==> src/rtl/hier_node_pkg.sv <==
// Shared types and constants for the round-robin hierarchy node and its leaves.
package hier_node_pkg;

    localparam int unsigned OVF_CNT_W  = 16;
    localparam int unsigned TOK_DATA_W = 32;
    localparam int unsigned TOK_ID_W   = 5;

    // Sized for the widest supported node; each instance uses the low bits it needs.
    typedef struct packed {
        logic [TOK_DATA_W-1:0] data;
        logic [TOK_ID_W-1:0]   id;
    } token_t;

    typedef enum logic [0:0] {
        StEmpty,
        StHeld
    } out_state_e;

    function automatic int unsigned id_width(input int unsigned n);
        return (n > 32'd2) ? unsigned'($clog2(n)) : 32'd1;
    endfunction

endpackage

==> src/rtl/hier_leaf_tick.sv <==
// Leaf token generator: period counter, sequence counter and a one-entry holding slot.
module hier_leaf_tick #(
    parameter int unsigned DATA_W   = 8,
    parameter int unsigned PERIOD_W = 4
) (
    input  logic                clk,
    input  logic                rst,
    input  logic                en,
    input  logic [PERIOD_W-1:0] period,
    input  logic                grant,
    output logic                full,
    output logic [DATA_W-1:0]   data,
    output logic                drop,
    output logic                ovf
);

    logic [PERIOD_W-1:0] cnt_q, cnt_d;
    logic [DATA_W-1:0]   seq_q, seq_d;
    logic [DATA_W-1:0]   data_q, data_d;
    logic                full_q, full_d;
    logic                ovf_q, ovf_d;
    logic                tick;
    logic                load;

    always_comb begin
        tick   = en && (cnt_q == period);
        // A slot granted this cycle is free to take the new token.
        load   = tick && (!full_q || grant);
        drop   = tick && full_q && !grant;

        cnt_d  = cnt_q;
        if (en) begin
            cnt_d = tick ? '0 : cnt_q + PERIOD_W'(1);
        end
        seq_d  = tick ? seq_q + DATA_W'(1) : seq_q;
        data_d = load ? seq_q : data_q;
        full_d = load ? 1'b1 : (grant ? 1'b0 : full_q);
        ovf_d  = ovf_q | drop;
    end

    always_ff @(posedge clk or posedge rst) begin
        if (rst) begin
            cnt_q  <= '0;
            seq_q  <= '0;
            data_q <= '0;
            full_q <= 1'b0;
            ovf_q  <= 1'b0;
        end else begin
            cnt_q  <= cnt_d;
            seq_q  <= seq_d;
            data_q <= data_d;
            full_q <= full_d;
            ovf_q  <= ovf_d;
        end
    end

    assign full = full_q;
    assign data = data_q;
    assign ovf  = ovf_q;

endmodule

==> src/rtl/hier_node_rr_agg.sv <==
// Hierarchy node merging NUM_CHILDREN leaf streams through a round-robin arbiter.
// Optional drop counter on ovf_cnt is built when HIER_NODE_OVF_CNT_EN is defined.
module hier_node_rr_agg
    import hier_node_pkg::*;
#(
    parameter int unsigned NUM_CHILDREN = 5,
    parameter int unsigned DATA_W       = 8,
    parameter int unsigned PERIOD_W     = 4,
    localparam int unsigned ID_W        = id_width(NUM_CHILDREN)
) (
    input  logic                    clk,
    input  logic                    rst,
    input  logic                    en,
    input  logic [PERIOD_W-1:0]     period,
    output logic                    out_valid,
    input  logic                    out_ready,
    output logic [DATA_W-1:0]       out_data,
    output logic [ID_W-1:0]         out_id,
    output logic [NUM_CHILDREN-1:0] ovf_flag,
    output logic [OVF_CNT_W-1:0]    ovf_cnt
);

    logic [NUM_CHILDREN-1:0] full;
    logic [NUM_CHILDREN-1:0] grant;
    logic [NUM_CHILDREN-1:0] drop;
    logic [DATA_W-1:0]       slot_data [NUM_CHILDREN];

    out_state_e              state_q, state_d;
    token_t                  tok_q, tok_d;
    logic [ID_W-1:0]         ptr_q, ptr_d;
    logic [ID_W-1:0]         gnt_idx;
    logic                    gnt_any;
    logic                    out_free;

    for (genvar k = 0; k < NUM_CHILDREN; k++) begin : g_leaf
        hier_leaf_tick #(
            .DATA_W   (DATA_W),
            .PERIOD_W (PERIOD_W)
        ) u_leaf (
            .clk    (clk),
            .rst    (rst),
            .en     (en),
            .period (period),
            .grant  (grant[k]),
            .full   (full[k]),
            .data   (slot_data[k]),
            .drop   (drop[k]),
            .ovf    (ovf_flag[k])
        );
    end

    assign out_free = (state_q == StEmpty) || out_ready;

    // First full slot at or above ptr, wrapping at the last child.
    always_comb begin : arb
        int j;
        j       = 0;
        gnt_any = 1'b0;
        gnt_idx = '0;
        grant   = '0;
        if (out_free) begin
            for (int i = 0; i < int'(NUM_CHILDREN); i++) begin
                j = int'(ptr_q) + i;
                if (j >= int'(NUM_CHILDREN)) begin
                    j = j - int'(NUM_CHILDREN);
                end
                if (!gnt_any && full[ID_W'(j)]) begin
                    gnt_any = 1'b1;
                    gnt_idx = ID_W'(j);
                end
            end
        end
        if (gnt_any) begin
            grant[gnt_idx] = 1'b1;
        end
    end

    always_comb begin
        ptr_d = ptr_q;
        tok_d = tok_q;
        if (gnt_any) begin
            ptr_d      = (gnt_idx == ID_W'(NUM_CHILDREN - 1)) ? '0 : gnt_idx + ID_W'(1);
            tok_d.data = TOK_DATA_W'(slot_data[gnt_idx]);
            tok_d.id   = TOK_ID_W'(gnt_idx);
        end
    end

    always_ff @(posedge clk or posedge rst) begin
        if (rst) begin
            state_q <= StEmpty;
        end else begin
            state_q <= state_d;
        end
    end

    always_comb begin
        state_d = state_q;
        unique case (state_q)
            StEmpty: if (gnt_any) state_d = StHeld;
            StHeld:  if (out_ready && !gnt_any) state_d = StEmpty;
            default: state_d = StEmpty;
        endcase
    end

    always_comb begin
        out_valid = (state_q == StHeld);
        out_data  = tok_q.data[DATA_W-1:0];
        out_id    = tok_q.id[ID_W-1:0];
    end

    always_ff @(posedge clk or posedge rst) begin
        if (rst) begin
            ptr_q <= '0;
            tok_q <= '0;
        end else begin
            ptr_q <= ptr_d;
            tok_q <= tok_d;
        end
    end

    // Upper token bits are always zero for narrower instances.
    logic unused_tok_bits;
    assign unused_tok_bits = ^tok_q;

`ifdef HIER_NODE_OVF_CNT_EN
    logic [OVF_CNT_W-1:0] ovf_cnt_q, ovf_cnt_d;
    logic [OVF_CNT_W-1:0] drop_sum;
    logic [OVF_CNT_W:0]   ovf_sum;

    always_comb begin
        drop_sum = '0;
        for (int k = 0; k < int'(NUM_CHILDREN); k++) begin
            drop_sum = drop_sum + OVF_CNT_W'(drop[k]);
        end
        ovf_sum   = {1'b0, ovf_cnt_q} + {1'b0, drop_sum};
        ovf_cnt_d = ovf_sum[OVF_CNT_W] ? '1 : ovf_sum[OVF_CNT_W-1:0];
    end

    always_ff @(posedge clk or posedge rst) begin
        if (rst) begin
            ovf_cnt_q <= '0;
        end else begin
            ovf_cnt_q <= ovf_cnt_d;
        end
    end

    assign ovf_cnt = ovf_cnt_q;
`else
    logic unused_drop;
    assign unused_drop = ^drop;
    assign ovf_cnt     = '0;
`endif

endmodule

==> config.mk <==
export PLATFORM = ihp-sg13g2
export DESIGN_NAME = hier_node_rr_agg
export DESIGN_NICKNAME = d
export VERILOG_FILES = /design/src/rtl/hier_node_pkg.sv /design/src/rtl/hier_leaf_tick.sv /design/src/rtl/hier_node_rr_agg.sv
export SDC_FILE = /design/constraint.sdc
export NUM_CORES = 1
export LEC_CHECK = 0
export ABC_AREA = 0
export BUFFER_PORTS_ARGS = -buffer_cell sg13g2_buf_2
export CAP_MARGIN = 20
export CORE_ASPECT_RATIO = 1.5
export CORE_UTILIZATION = 55
export DETAILED_ROUTE_END_ITERATION = 12
export PLACE_DENSITY = 0.79
export SLEW_MARGIN = 20
export SYNTH_ARGS = -nofsm -noshare
export SYNTH_HDL_FRONTEND = slang
export SYNTH_SLANG_ARGS = --single-unit
==> constraint.sdc <==
create_clock -name clk -period 2.8 [get_ports clk]
set_input_delay 0.28 -clock clk [delete_from_list [all_inputs] [get_ports clk]]
set_output_delay 0.28 -clock clk [all_outputs]
set_load 0.005 [all_outputs]
==> ihp-sg13g2_excerpts/config.mk <==
# From ihp-sg13g2/config.mk (excerpt)
# The design's config.mk overrides what is set with ?=.
export DONT_USE_CELLS += \
sg13g2_lgcp_1 \
sg13g2_sighold \
sg13g2_slgcp_1 \
sg13g2_dfrbp_2
export IO_PLACER_V ?= Metal2
export IO_PLACER_H ?= Metal3
export MIN_ROUTING_LAYER    ?= Metal2
export MAX_ROUTING_LAYER    ?= Metal5
==> ihp-sg13g2_excerpts/tech.lef <==
# From ihp-sg13g2/lef/sg13g2_tech.lef (excerpt)
LAYER Metal2
  TYPE ROUTING ;
  DIRECTION VERTICAL ;
  PITCH 0.48 ;
  WIDTH 0.20 ;
END Metal2
LAYER Metal3
  TYPE ROUTING ;
  DIRECTION HORIZONTAL ;
  PITCH 0.42 ;
  WIDTH 0.20 ;
END Metal3
LAYER Metal4
  TYPE ROUTING ;
  DIRECTION VERTICAL ;
  PITCH 0.48 ;
  WIDTH 0.20 ;
END Metal4
LAYER Metal5
  TYPE ROUTING ;
  DIRECTION HORIZONTAL ;
  PITCH 0.42 ;
  WIDTH 0.20 ;
END Metal5
# From ihp-sg13g2/lef/sg13g2_stdcell.lef (excerpt)
SITE CoreSite
  CLASS CORE ;
  SIZE 0.48 BY 3.78 ;
END CoreSite
==> ihp-sg13g2_excerpts/setRC.tcl <==
# From ihp-sg13g2/setRC.tcl (excerpt)
# Resistance in kohm and capacitance in pF, per um of wire. Final timing uses extracted values instead.
set_layer_rc -layer Metal2 -resistance 2.53519E-03 -capacitance 1.69121E-04
set_layer_rc -layer Metal3 -resistance 1.54329E-03 -capacitance 1.82832E-04
set_layer_rc -layer Metal4 -resistance 6.31424E-04 -capacitance 1.66454E-04
set_layer_rc -layer Metal5 -resistance 6.84051E-04 -capacitance 8.57431E-05
set_wire_rc -signal -resistance 2.07259E-03 -capacitance 1.73072E-04
set_wire_rc -clock -resistance 2.48603E-03 -capacitance 1.44812E-04
==> ihp-sg13g2_excerpts/cells.lib <==
/* An excerpt, not the whole library; the values are those that the flow read. It holds, for a
   selection of cell families, the type with the most instances after synthesis. Some cells of the
   worst setup path after layout are included. Delay tables are given for some arcs of that path,
   cut to the rows and columns near its slews and loads. Of an arc's conditions, only those that set
   its delay on the path are kept. Further tables are examples, with their first few index points
   only. Everything else is left out. */
/* ihp-sg13g2/lib/sg13g2_stdcell_typ_1p20V_25C.lib */
library (sg13g2_stdcell_typ_1p20V_25C) {
  delay_model : table_lookup;
  capacitive_load_unit (1,pf);
  leakage_power_unit : "1pW";
  time_unit : "1ns";
  voltage_unit : "1V";
  input_threshold_pct_fall : 50;
  input_threshold_pct_rise : 50;
  nom_temperature : 25;
  nom_voltage : 1.2;
  output_threshold_pct_fall : 50;
  output_threshold_pct_rise : 50;
  slew_lower_threshold_pct_fall : 20;
  slew_lower_threshold_pct_rise : 20;
  slew_upper_threshold_pct_fall : 80;
  slew_upper_threshold_pct_rise : 80;
  operating_conditions (sg13g2_stdcell_typ_1p20V_25C) {
    process : 1;
    temperature : 25;
    voltage : 1.2;
  }
  lu_table_template (TIMING_DELAY_7x7ds1) {
    variable_1 : input_net_transition;
    variable_2 : total_output_net_capacitance;
  }
  power_lut_template (passive_POWER_7x1ds1) {
    variable_1 : input_transition_time;
  }
  cell (sg13g2_a221oi_1) {
    area : 14.5152;
    pin (Y) {
      direction : "output";
      function : "!((A1*A2)+(B1*B2)+C1)";
      timing () {
        related_pin : "C1";
        timing_sense : negative_unate;
        timing_type : combinational;
        when : "(!A1 * !A2 * B1 * !B2)";
        cell_rise (TIMING_DELAY_7x7ds1) {
          index_1 ("0.0186, 0.0966, 0.174, 0.3294");
          index_2 ("0.0234, 0.039");
          values ( \
            "0.227885, 0.341697", \
            "0.26018, 0.37449", \
            "0.292247, 0.406441", \
            "0.353747, 0.473468" \
          );
        }
      }
    }
    pin (A1) {
      direction : "input";
      capacitance : 0.00296655;
    }
    pin (A2) {
      direction : "input";
      capacitance : 0.00300247;
    }
    pin (B1) {
      direction : "input";
      capacitance : 0.00292453;
    }
    pin (B2) {
      direction : "input";
      capacitance : 0.00302059;
    }
    pin (C1) {
      direction : "input";
      capacitance : 0.0028559;
    }
  }
  cell (sg13g2_dfrbpq_1) {
    area : 48.9888;
    cell_leakage_power : 510.516;
    pin (Q) {
      direction : "output";
      function : "IQ";
    }
    pin (CLK) {
      direction : "input";
      capacitance : 0.00276968;
      internal_power () {
        rise_power (passive_POWER_7x1ds1) {
          index_1 ("0.0186, 0.0966");
          values ( \
            "0.0110468, 0.0106605" \
          );
        }
      }
    }
    pin (D) {
      direction : "input";
      capacitance : 0.00141962;
    }
    pin (RESET_B) {
      direction : "input";
      capacitance : 0.00508666;
    }
    ff (IQ,IQN) {
      clear : "RESET_B'";
      clocked_on : "CLK";
      next_state : "D";
    }
  }
  cell (sg13g2_mux2_1) {
    area : 18.144;
    cell_leakage_power : 246.339;
    pin (X) {
      direction : "output";
      function : "(!S*A0)+(S*A1)";
      timing () {
        related_pin : "S";
        timing_sense : negative_unate;
        timing_type : combinational;
        when : "(A0 * !A1)";
        cell_rise (TIMING_DELAY_7x7ds1) {
          index_1 ("0.3294, 0.6408");
          index_2 ("0.001, 0.0234");
          values ( \
            "0.198968, 0.268352", \
            "0.239616, 0.309238" \
          );
        }
      }
    }
    pin (A0) {
      direction : "input";
      capacitance : 0.00278055;
    }
    pin (A1) {
      direction : "input";
      capacitance : 0.00288461;
    }
    pin (S) {
      direction : "input";
      capacitance : 0.00505031;
    }
  }
  cell (sg13g2_nand2_1) {
    area : 7.2576;
    cell_leakage_power : 81.2456;
    pin (Y) {
      direction : "output";
      function : "!(A*B)";
    }
    pin (A) {
      direction : "input";
      capacitance : 0.00288593;
    }
    pin (B) {
      direction : "input";
      capacitance : 0.00297812;
    }
  }
  cell (sg13g2_nand4_1) {
    area : 10.8864;
    pin (Y) {
      direction : "output";
      function : "!(A*B*C*D)";
      timing () {
        related_pin : "B";
        timing_sense : negative_unate;
        timing_type : combinational;
        cell_fall (TIMING_DELAY_7x7ds1) {
          index_1 ("0.0186, 0.0966, 0.174, 0.3294");
          index_2 ("0.001, 0.0234");
          values ( \
            "0.0712232, 0.249198", \
            "0.0971045, 0.281225", \
            "0.115536, 0.311595", \
            "0.142168, 0.366828" \
          );
        }
      }
    }
    pin (A) {
      direction : "input";
      capacitance : 0.00287103;
    }
    pin (B) {
      direction : "input";
      capacitance : 0.00301034;
    }
    pin (C) {
      direction : "input";
      capacitance : 0.00302907;
    }
    pin (D) {
      direction : "input";
      capacitance : 0.00299934;
    }
  }
  cell (sg13g2_nor2b_1) {
    area : 9.072;
    pin (Y) {
      direction : "output";
      function : "!(A+!B_N)";
      timing () {
        related_pin : "A";
        timing_sense : negative_unate;
        timing_type : combinational;
        cell_fall (TIMING_DELAY_7x7ds1) {
          index_1 ("0.0186, 0.0966, 0.174");
          index_2 ("0.001, 0.0234, 0.039");
          values ( \
            "0.0218649, 0.0737125, 0.108211", \
            "0.0430792, 0.119788, 0.157283", \
            "0.0544813, 0.15415, 0.198173" \
          );
        }
      }
    }
    pin (A) {
      direction : "input";
      capacitance : 0.00292348;
    }
    pin (B_N) {
      direction : "input";
      capacitance : 0.00226593;
    }
  }
  cell (sg13g2_xor2_1) {
    area : 14.5152;
    cell_leakage_power : 184.817;
    pin (X) {
      direction : "output";
      function : "(A^B)";
    }
    pin (A) {
      direction : "input";
      capacitance : 0.00574527;
    }
    pin (B) {
      direction : "input";
      capacitance : 0.00513561;
    }
  }
}
# Word level (Yosys, flattened, before mapping)
# Index checks and enable logic that the tools add are counted.
[word_totals] ff_bits=125 latch_bits=0 ramBits=0 mem_bits_ro=0 inputBits=8 output_inout_bits=33 word_cells=193 n_memories=0
[op_classes] addsub=20 multipliers=0 div=0 magnitude_cmp=13 n_eq_ne=6 shift=0 mux=66 bitwise_logic=7 n_reduce_logical=52
[op_table] cell="two-way mux 3 bit" count=17
[op_table] cell="adder 8 x 1 -> 8 bit, second input constant" count=5
[op_table] cell="two-way mux 1 bit" count=33
[op_table] cell="logical AND 1 bit" count=26
[op_table] cell="< comparator 3 x 5 -> 1 bit, second input constant" count=5
[op_table] cell="binary-select mux 8 bit (select 3 bit)" count=1
[op_table] cell="adder 4 x 1 -> 4 bit, second input constant" count=5
[op_table] cell="== test 4 bit" count=5
[op_table] cell="two-way mux 4 bit" count=5
[op_table] cell="greater-or-equal comparator 4 x 3 -> 1 bit, second input constant" count=4
[op_table] cell="two-way mux 8 bit" count=2
[op_table] cell="binary-select mux 1 bit (select 3 bit)" count=5
[op_table] cell="zero test 1 bit" count=15
[op_table] cell="subtractor 3 bit, second input constant" count=5
[op_table] cell="nonzero test 2 bit" count=5
[op_table] cell="adder 3 x 2 -> 4 bit, second input constant" count=2
[op_table] cell="logical OR 1 bit" count=6
[op_table] cell="two-way mux 5 bit" count=1
[op_table] cell="bitwise OR 1 bit" count=5
[op_table] cell="adder 3 x 1 -> 4 bit, second input constant" count=1
[op_table] cell="adder 3 x 3 -> 4 bit, second input constant" count=1
[op_table] cell="greater-or-equal comparator 4 bit, second input constant" count=1
[op_table] cell="< comparator 3 x 4 -> 1 bit, second input constant" count=1
[op_table] cell="NOT 3 -> 4 bit" count=1
[op_table] cell="7 further kinds" count=7

# Longest topological paths before layout
[logic_depth] word_depth=32 depth_mapped=14 ltp_nobuf=9

# By module
# From an unflattened synthesis, not the netlist that was laid out.
[unflattened] cells_unflattened=630 area_unflattened_um2=11767.9
[modules_own_cells] mod="hier_leaf_tick" instances=5 cells_per_inst=82 area_per_inst_um2=1756.3 seq_area_each_um2=1077.8
[modules_own_cells] mod="hier_node_rr_agg" instances=1 cells_per_inst=220 area_per_inst_um2=2986.2 seq_area_each_um2=734.8

# Worst setup path before layout
# Ideal clock, no wire load.
[synth_path] kind="flip-flop to flip-flop" start="reg ptr_q[2]" end="reg g_leaf[3].u_leaf.data_q[0]" setup_ps=118 arrival_ps=1758 required_time_ps=2682 setup_slack_ps=924 stages_incl_launch_ff=14 n_path_buf=4 period_less_slack_ps=1876 cell_sequence="dfrbpq_1 -> buf_16 -> nor2b_2 -> a221oi_1 -> or4_1 -> buf_2 -> mux2_1 -> nand3_1 -> and3_1 -> buf_4 -> nor3_2 -> o21ai_1 -> buf_4 -> mux2_1"
[synth_between] elab_chain_len=31 elab_cells_between_ends=71 classes_between="add/sub: 9; order compare: 7; mux: 44; reduce/logical: 11"
[synth_rtl] item="from (decl)" line_no="hier_node_rr_agg.sv:30" text="logic [ID_W-1:0] ptr_q, ptr_d;"
[synth_rtl] item="from (signal assigned)" line_no="hier_node_rr_agg.sv:116" text="ptr_q <= ptr_d;"
[synth_rtl] item="parallel branches: the longest is 28 deep, another holds adder 3 x 1 -> 4 bit"
[synth_rtl] item="two-way mux 5 bit *" line_no="hier_node_rr_agg.sv:73" text="if (gnt_any) begin"
[synth_rtl] item="logical OR 1 bit *" line_no="hier_leaf_tick.sv:28" text="load = tick && (!full_q || grant);"
[synth_rtl] item="logical AND 1 bit *" line_no="hier_leaf_tick.sv:28"
[synth_rtl] item="to (signal assigned)" line_no="hier_leaf_tick.sv:51" text="data_q <= data_d;"
[synth_rtl] item="to (decl)" line_no="hier_leaf_tick.sv:19" text="logic [DATA_W-1:0] data_q, data_d;"
# Mark *: on every way between the ends. The select of a mux whose other input is x is not followed.
# A chain may end at the register's enable or synchronous reset.

# Final worst setup path
[layout_path] start="reg ptr_q[0]" end="reg g_leaf[3].u_leaf.data_q[3]"
# Same word-level chain as after synthesis.

# The excerpt's cells in the synthesized netlist
[synth_cells_by_type] cell_type="dfrbpq_1" count=125 area_um2=6123.6
[synth_cells_by_type] cell_type="nand2_1" count=46 area_um2=333.8
[synth_cells_by_type] cell_type="mux2_1" count=44 area_um2=798.3
[synth_cells_by_type] cell_type="xor2_1" count=44 area_um2=638.7
[synth_cells_by_type] cell_type="nand4_1" count=23 area_um2=250.4
[synth_cells_by_type] cell_type="a221oi_1" count=13 area_um2=188.7
[synth_cells_by_type] cell_type="nor2b_1" count=9 area_um2=81.6
[synth_cells_by_type] cell_type="other types (31)" count=338 area_um2=3423.2
[synth_cells_by_type] cell_type="all cells" count=642 area_um2=11838.4

# Slew, load and delay along the final worst setup path
# Loads are pin plus wire capacitance. Wire resistance can move a delay away from a plain table lookup.
[layout_path_start] kind="flip-flop to flip-flop" launch_clk_at_ns=0.3635
[layout_arcs] cell_type="dfrbpq_1" pins="CLK to Q" edge_in_out="rise to rise" input_wire_delay_ns=0.0000 input_slew_ns=0.0228 output_load_pF=0.0303 cell_delay_ns=0.2427
[layout_arcs] cell_type="buf_1" pins="A to X" edge_in_out="rise to rise" input_wire_delay_ns=0.0003 input_slew_ns=0.1286 output_load_pF=0.0370 cell_delay_ns=0.1959
[layout_arcs] cell_type="buf_1" pins="A to X" edge_in_out="rise to rise" input_wire_delay_ns=0.0005 input_slew_ns=0.1565 output_load_pF=0.0257 cell_delay_ns=0.1722
[layout_arcs] cell_type="nor2b_1" pins="A to Y" edge_in_out="rise to fall" input_wire_delay_ns=0.0002 input_slew_ns=0.1114 output_load_pF=0.0169 cell_delay_ns=0.1027
[layout_arcs] cell_type="a22oi_1" pins="B2 to Y" edge_in_out="fall to rise" input_wire_delay_ns=0.0002 input_slew_ns=0.0780 output_load_pF=0.0142 cell_delay_ns=0.1512
[layout_arcs] cell_type="nand4_1" pins="B to Y" edge_in_out="rise to fall" input_wire_delay_ns=0.0001 input_slew_ns=0.1517 output_load_pF=0.0110 cell_delay_ns=0.1960
[layout_arcs] cell_type="a221oi_1" pins="C1 to Y" edge_in_out="fall to rise" input_wire_delay_ns=0.0001 input_slew_ns=0.1698 output_load_pF=0.0249 cell_delay_ns=0.3013
[layout_arcs] cell_type="nand3_1" pins="C to Y" edge_in_out="rise to fall" input_wire_delay_ns=0.0005 input_slew_ns=0.3636 output_load_pF=0.0169 cell_delay_ns=0.2521
[layout_arcs] cell_type="and3_1" pins="B to X" edge_in_out="fall to fall" input_wire_delay_ns=0.0002 input_slew_ns=0.1891 output_load_pF=0.0214 cell_delay_ns=0.1854
[layout_arcs] cell_type="nor3_2" pins="A to Y" edge_in_out="fall to rise" input_wire_delay_ns=0.0002 input_slew_ns=0.0784 output_load_pF=0.0132 cell_delay_ns=0.1439
[layout_arcs] cell_type="o21ai_1" pins="A2 to Y" edge_in_out="rise to fall" input_wire_delay_ns=0.0001 input_slew_ns=0.1406 output_load_pF=0.0564 cell_delay_ns=0.3231
[layout_arcs] cell_type="mux2_1" pins="S to X" edge_in_out="fall to rise" input_wire_delay_ns=0.0014 input_slew_ns=0.3403 output_load_pF=0.0043 cell_delay_ns=0.2107
[layout_path_end] arrival_ns=2.8446 required_time_ns=3.0433 setup_slack_ns=0.1987

==> impl_metrics.tcl <==
set metrics [dict create \
    run_status "finished with violations" \
    failing_checks "fanout limit" \
    placement.setup.worst_slack_ns 0.284 \
    power.switching_mw 2.21 \
    floorplan.core_area_sq_um 21200 \
    critical_path_required_ns 3.04 \
    io_pins 41 \
    setup_violations 0 \
    post-synth-top-area-fraction_pct 51.7 \
    die_outline_area_sq_um 33200 \
    cpLargestDelayFamily "simple AND/OR/NAND/NOR gates" \
    route.metal3.wl_microns 7530 \
    yosysSeqAreaShare_pct 51.7 \
    postCtsResizedCells 0 \
    netlist_instances 642 \
    fin_crit_ns 2.60 \
    max-clock-path-buffers 3 \
    post_synth_main_area_contributors "sg13g2_dfrbpq_1 (52%), sg13g2_mux2_1 (6.7%), sg13g2_xor2_1 (5.4%)" \
    pwr-share-clk_pct 30.1 \
    detailroute.wirelength.metal4_microns 1520 \
    worst-endpoint-arrival_ns 2.84 \
    post_drt_wl_per_cell_microns 29.6 \
    post-route-cell-area_sq_um 13400 \
    maximum_single_stage_delay_on_the_critical_path_ns 0.32 \
    total_clock_sinks 125 \
    worst_path_most_repeated_cell "sg13g2_buf_1" \
    routed_wl_microns 21300 \
    post_synthesis_instance_area_sq_um 11800 \
    routed.top_layer "Metal5" \
    placementRows 47 \
    fin_crit_share_pct 92.9 \
    worstHoldPathType "in -> reg" \
    dpl.hpwl_microns 15600 \
    yosys_reg_bits 125 \
    ys.flop_type "sg13g2_dfrbpq_1" \
    layout.cells.most_common "sg13g2_dfrbpq_1" \
    post_route_cells_drive_above_1_share_pct 12.1 \
    cts_setup_buffers 0 \
    comb_power_share_pct 26.9 \
    number_of_max_fanout_violations_in_the_final_report 1 \
    fillers 1007 \
    postLayoutSetupSlackWorst_ns 0.199 \
    cts_tree "done" \
    timing.max_cap.violations 0 \
    syn_area_per_cell_sq_um 18.4 \
    buffer_ports.inserted 24 \
    power.density_cell_area_nw_per_um2 586 \
    timing_max_transition_violations_final 0 \
    clock.fmax_ghz 0.384 \
    grt_antenna_before_repair 0 \
    via_count 4978 \
    post-synth-top-area-cell "sg13g2_dfrbpq_1" \
    chipWidth_microns 155 \
    insertedDiodeCount 0 \
    vertical_extent_of_the_die_microns 215 \
    grt_pass1_vias 4914 \
    layout_overhead_on_the_synthesized_area_pct 13.2 \
    grt_overflow 0 \
    detailedRoute.firstPassIterationCount 5 \
    critical-path-slowest-cell "sg13g2_o21ai_1" \
    internal-power_mw 5.64 \
    drc 0 \
    vdd_ir_drop_max_uv 6080 \
    cts.htree.levels 5 \
    maxSlewHeadroom_pct 77.0 \
    routabilityCongestion 0.495 \
    insertion_delay_to_the_later_sink_of_the_worst_skew_pair_ns 0.37 \
    drt_iter0_markers 328 \
    skew_ns 0.0120 \
    critPathBufInv 2 \
    worst-setup-path-type "reg -> reg" \
    path_clk_slew_ns 0.02 \
    ctsRootBufferMaster "sg13g2_buf_8" \
    groute.usage.overall_pct 8.90 \
    final_net_count 728 \
    synthesis.yosys.warnings 1 \
    crit_chain "buf_1 > buf_1 > nor2b_1 > a22oi_1 > nand4_1 > a221oi_1 > nand3_1 > and3_1 > nor3_2 > o21ai_1 > mux2_1" \
    cts_made_buffers 49 \
    worst-slew-pin-transition_ns 0.577 \
    global_route_wire_length_before_repair_microns 33500 \
    fin_tns_setup_ns 0 \
    tap_cells 0 \
    power_frac_seq_pct 43.0 \
    worstPathMaxFanout 8 \
    p_leak_nw 587 \
    via_per_inst 6.90 \
    p_sw_share_pct 28.1 \
    starting_density_of_the_core_pct 55.8 \
    timing.final.hold_violations 0 \
    grt_max_degree 17 \
    rsz_0062_raised_after_global_routing "false" \
    post_synth_num_cell_types 38 \
    wire_length_on_metal2_microns 12300 \
    worstSetupStartpointType "register" \
    endpoint_kind "register" \
    holdBufCountCts 0 \
    mostFrequentLayoutCells "sg13g2_dfrbpq_1 (125), sg13g2_buf_1 (52), sg13g2_nand2_1 (46)" \
    placed_cell_area_sq_um 11900 \
    detail-route-antenna-nets 0 \
]
==> kinds of logic (layout without fill, tap and decap cells) <==
kind of cell / count (synthesis) / count (layout) / share of synthesized area (%)
and+or+nand+nor: 213 / 213 / 16.7
DFF: 125 / 125 / 51.7
buffers and inverters: 89 / 153 / 6.84
AOI/OAI and AO/OA: 88 / 88 / 7.86
xor gates and xnor gates: 82 / 82 / 10.1
muxes: 44 / 44 / 6.74
other: 1 / 16 / 0.0613
==> through the flow <==
step | util (%) | hold slack (ns) | std cells | total power, mW
after floorplan | - | 0.258 | 657 | 5.01
after detailed placement | 55.9 | 0.273 | 669 | 5.44
final | 63.1 | 0.170 | 721 | 7.85
after global routing | 63.1 | 0.178 | 721 | 8.16
after global placement | 55.9 | 0.271 | 669 | 5.37
after CTS | 63.1 | 0.166 | 721 | 7.83
==> power groups by stage <==
stage	clock network, mW	registers, mW	logic, mW
finish	2.36	3.37	2.11
floorplan	0	3.30	1.71
global route	2.45	3.42	2.29
CTS	2.37	3.38	2.08
global placement	0	3.37	2.00
detailed placement	0	3.39	2.05
==> worst min-delay path, stage by stage <==
cell and delay (ns):
sg13g2_buf_2 0.09, sg13g2_xnor2_1 0.09, sg13g2_nor2_1 0.04
==> worst paths after layout <==
path,slack [ns],end,start,depth (start not counted)
setup reg to reg,0.20,g_leaf[3].u_leaf.data[3]$_DFFE_PP0P_,ptr_q[0]$_DFFE_PP0P_,11
max in group asynchronous,1.71,g_leaf[1].u_leaf.seq_q[7]$_DFFE_PP0P_,rst,5
hold reg to reg,0.28,g_leaf[3].u_leaf.ovf$_DFF_PP0_,g_leaf[3].u_leaf.ovf$_DFF_PP0_,1
setup / recovery,0.20,g_leaf[3].u_leaf.data[3]$_DFFE_PP0P_,ptr_q[0]$_DFFE_PP0P_,11
hold / removal,0.17,g_leaf[4].u_leaf.cnt_q[0]$_DFFE_PP0P_,en,3
min in group asynchronous,0.28,g_leaf[0].u_leaf.seq_q[0]$_DFFE_PP0P_,rst,2
==> synthesized netlist by cell type, types with 7 or more instances <==
library cell / count
sg13g2_inv_1: 24
sg13g2_nand2_1: 46
sg13g2_a22oi_1: 15
sg13g2_a221oi_1: 13
sg13g2_and4_1: 9
sg13g2_nand3_1: 29
sg13g2_nor2b_1: 9
sg13g2_buf_2: 12
sg13g2_xnor2_1: 38
sg13g2_xor2_1: 44
sg13g2_and2_1: 13
sg13g2_a21o_1: 8
sg13g2_a21oi_1: 23
sg13g2_nand2b_1: 11
sg13g2_dfrbpq_1: 125
sg13g2_nor2_1: 38
sg13g2_nand4_1: 23
sg13g2_o21ai_1: 28
sg13g2_mux2_1: 44
sg13g2_buf_1: 40
sg13g2_nor4_1: 7
==> sequential cells by signal (all words and copies together) (netlist names) <==
signal,count
g_leaf.u_leaf.ovf,5
out_id,3
g_leaf.u_leaf.full,5
g_leaf.u_leaf.data,40
ptr_q,3
out_valid,1
g_leaf.u_leaf.cnt_q,20
g_leaf.u_leaf.seq_q,40
out_data,8
==> layer usage <==
layer	vias to the layer above	global-route usage, %
Metal3	252	11.0
Metal5	-	0
Metal4	2	0.880
Metal2	2290	25.6
Metal1	2434	-
==> layout make-up <==
cell class                      count  area, sq um  area share [%]
Multi-Input combinational cell    427         4900            36.6
Timing Repair Buffer               76          595            4.44
Clock buffer                       49         1500            11.2
Inverter                           25          138            1.03
Sequential cell                   125         6120            45.7
Clock inverter                      3         16.3           0.122
Tie cell                           16          116           0.867
No activity file was read; power rests on OpenSTA's default activity.
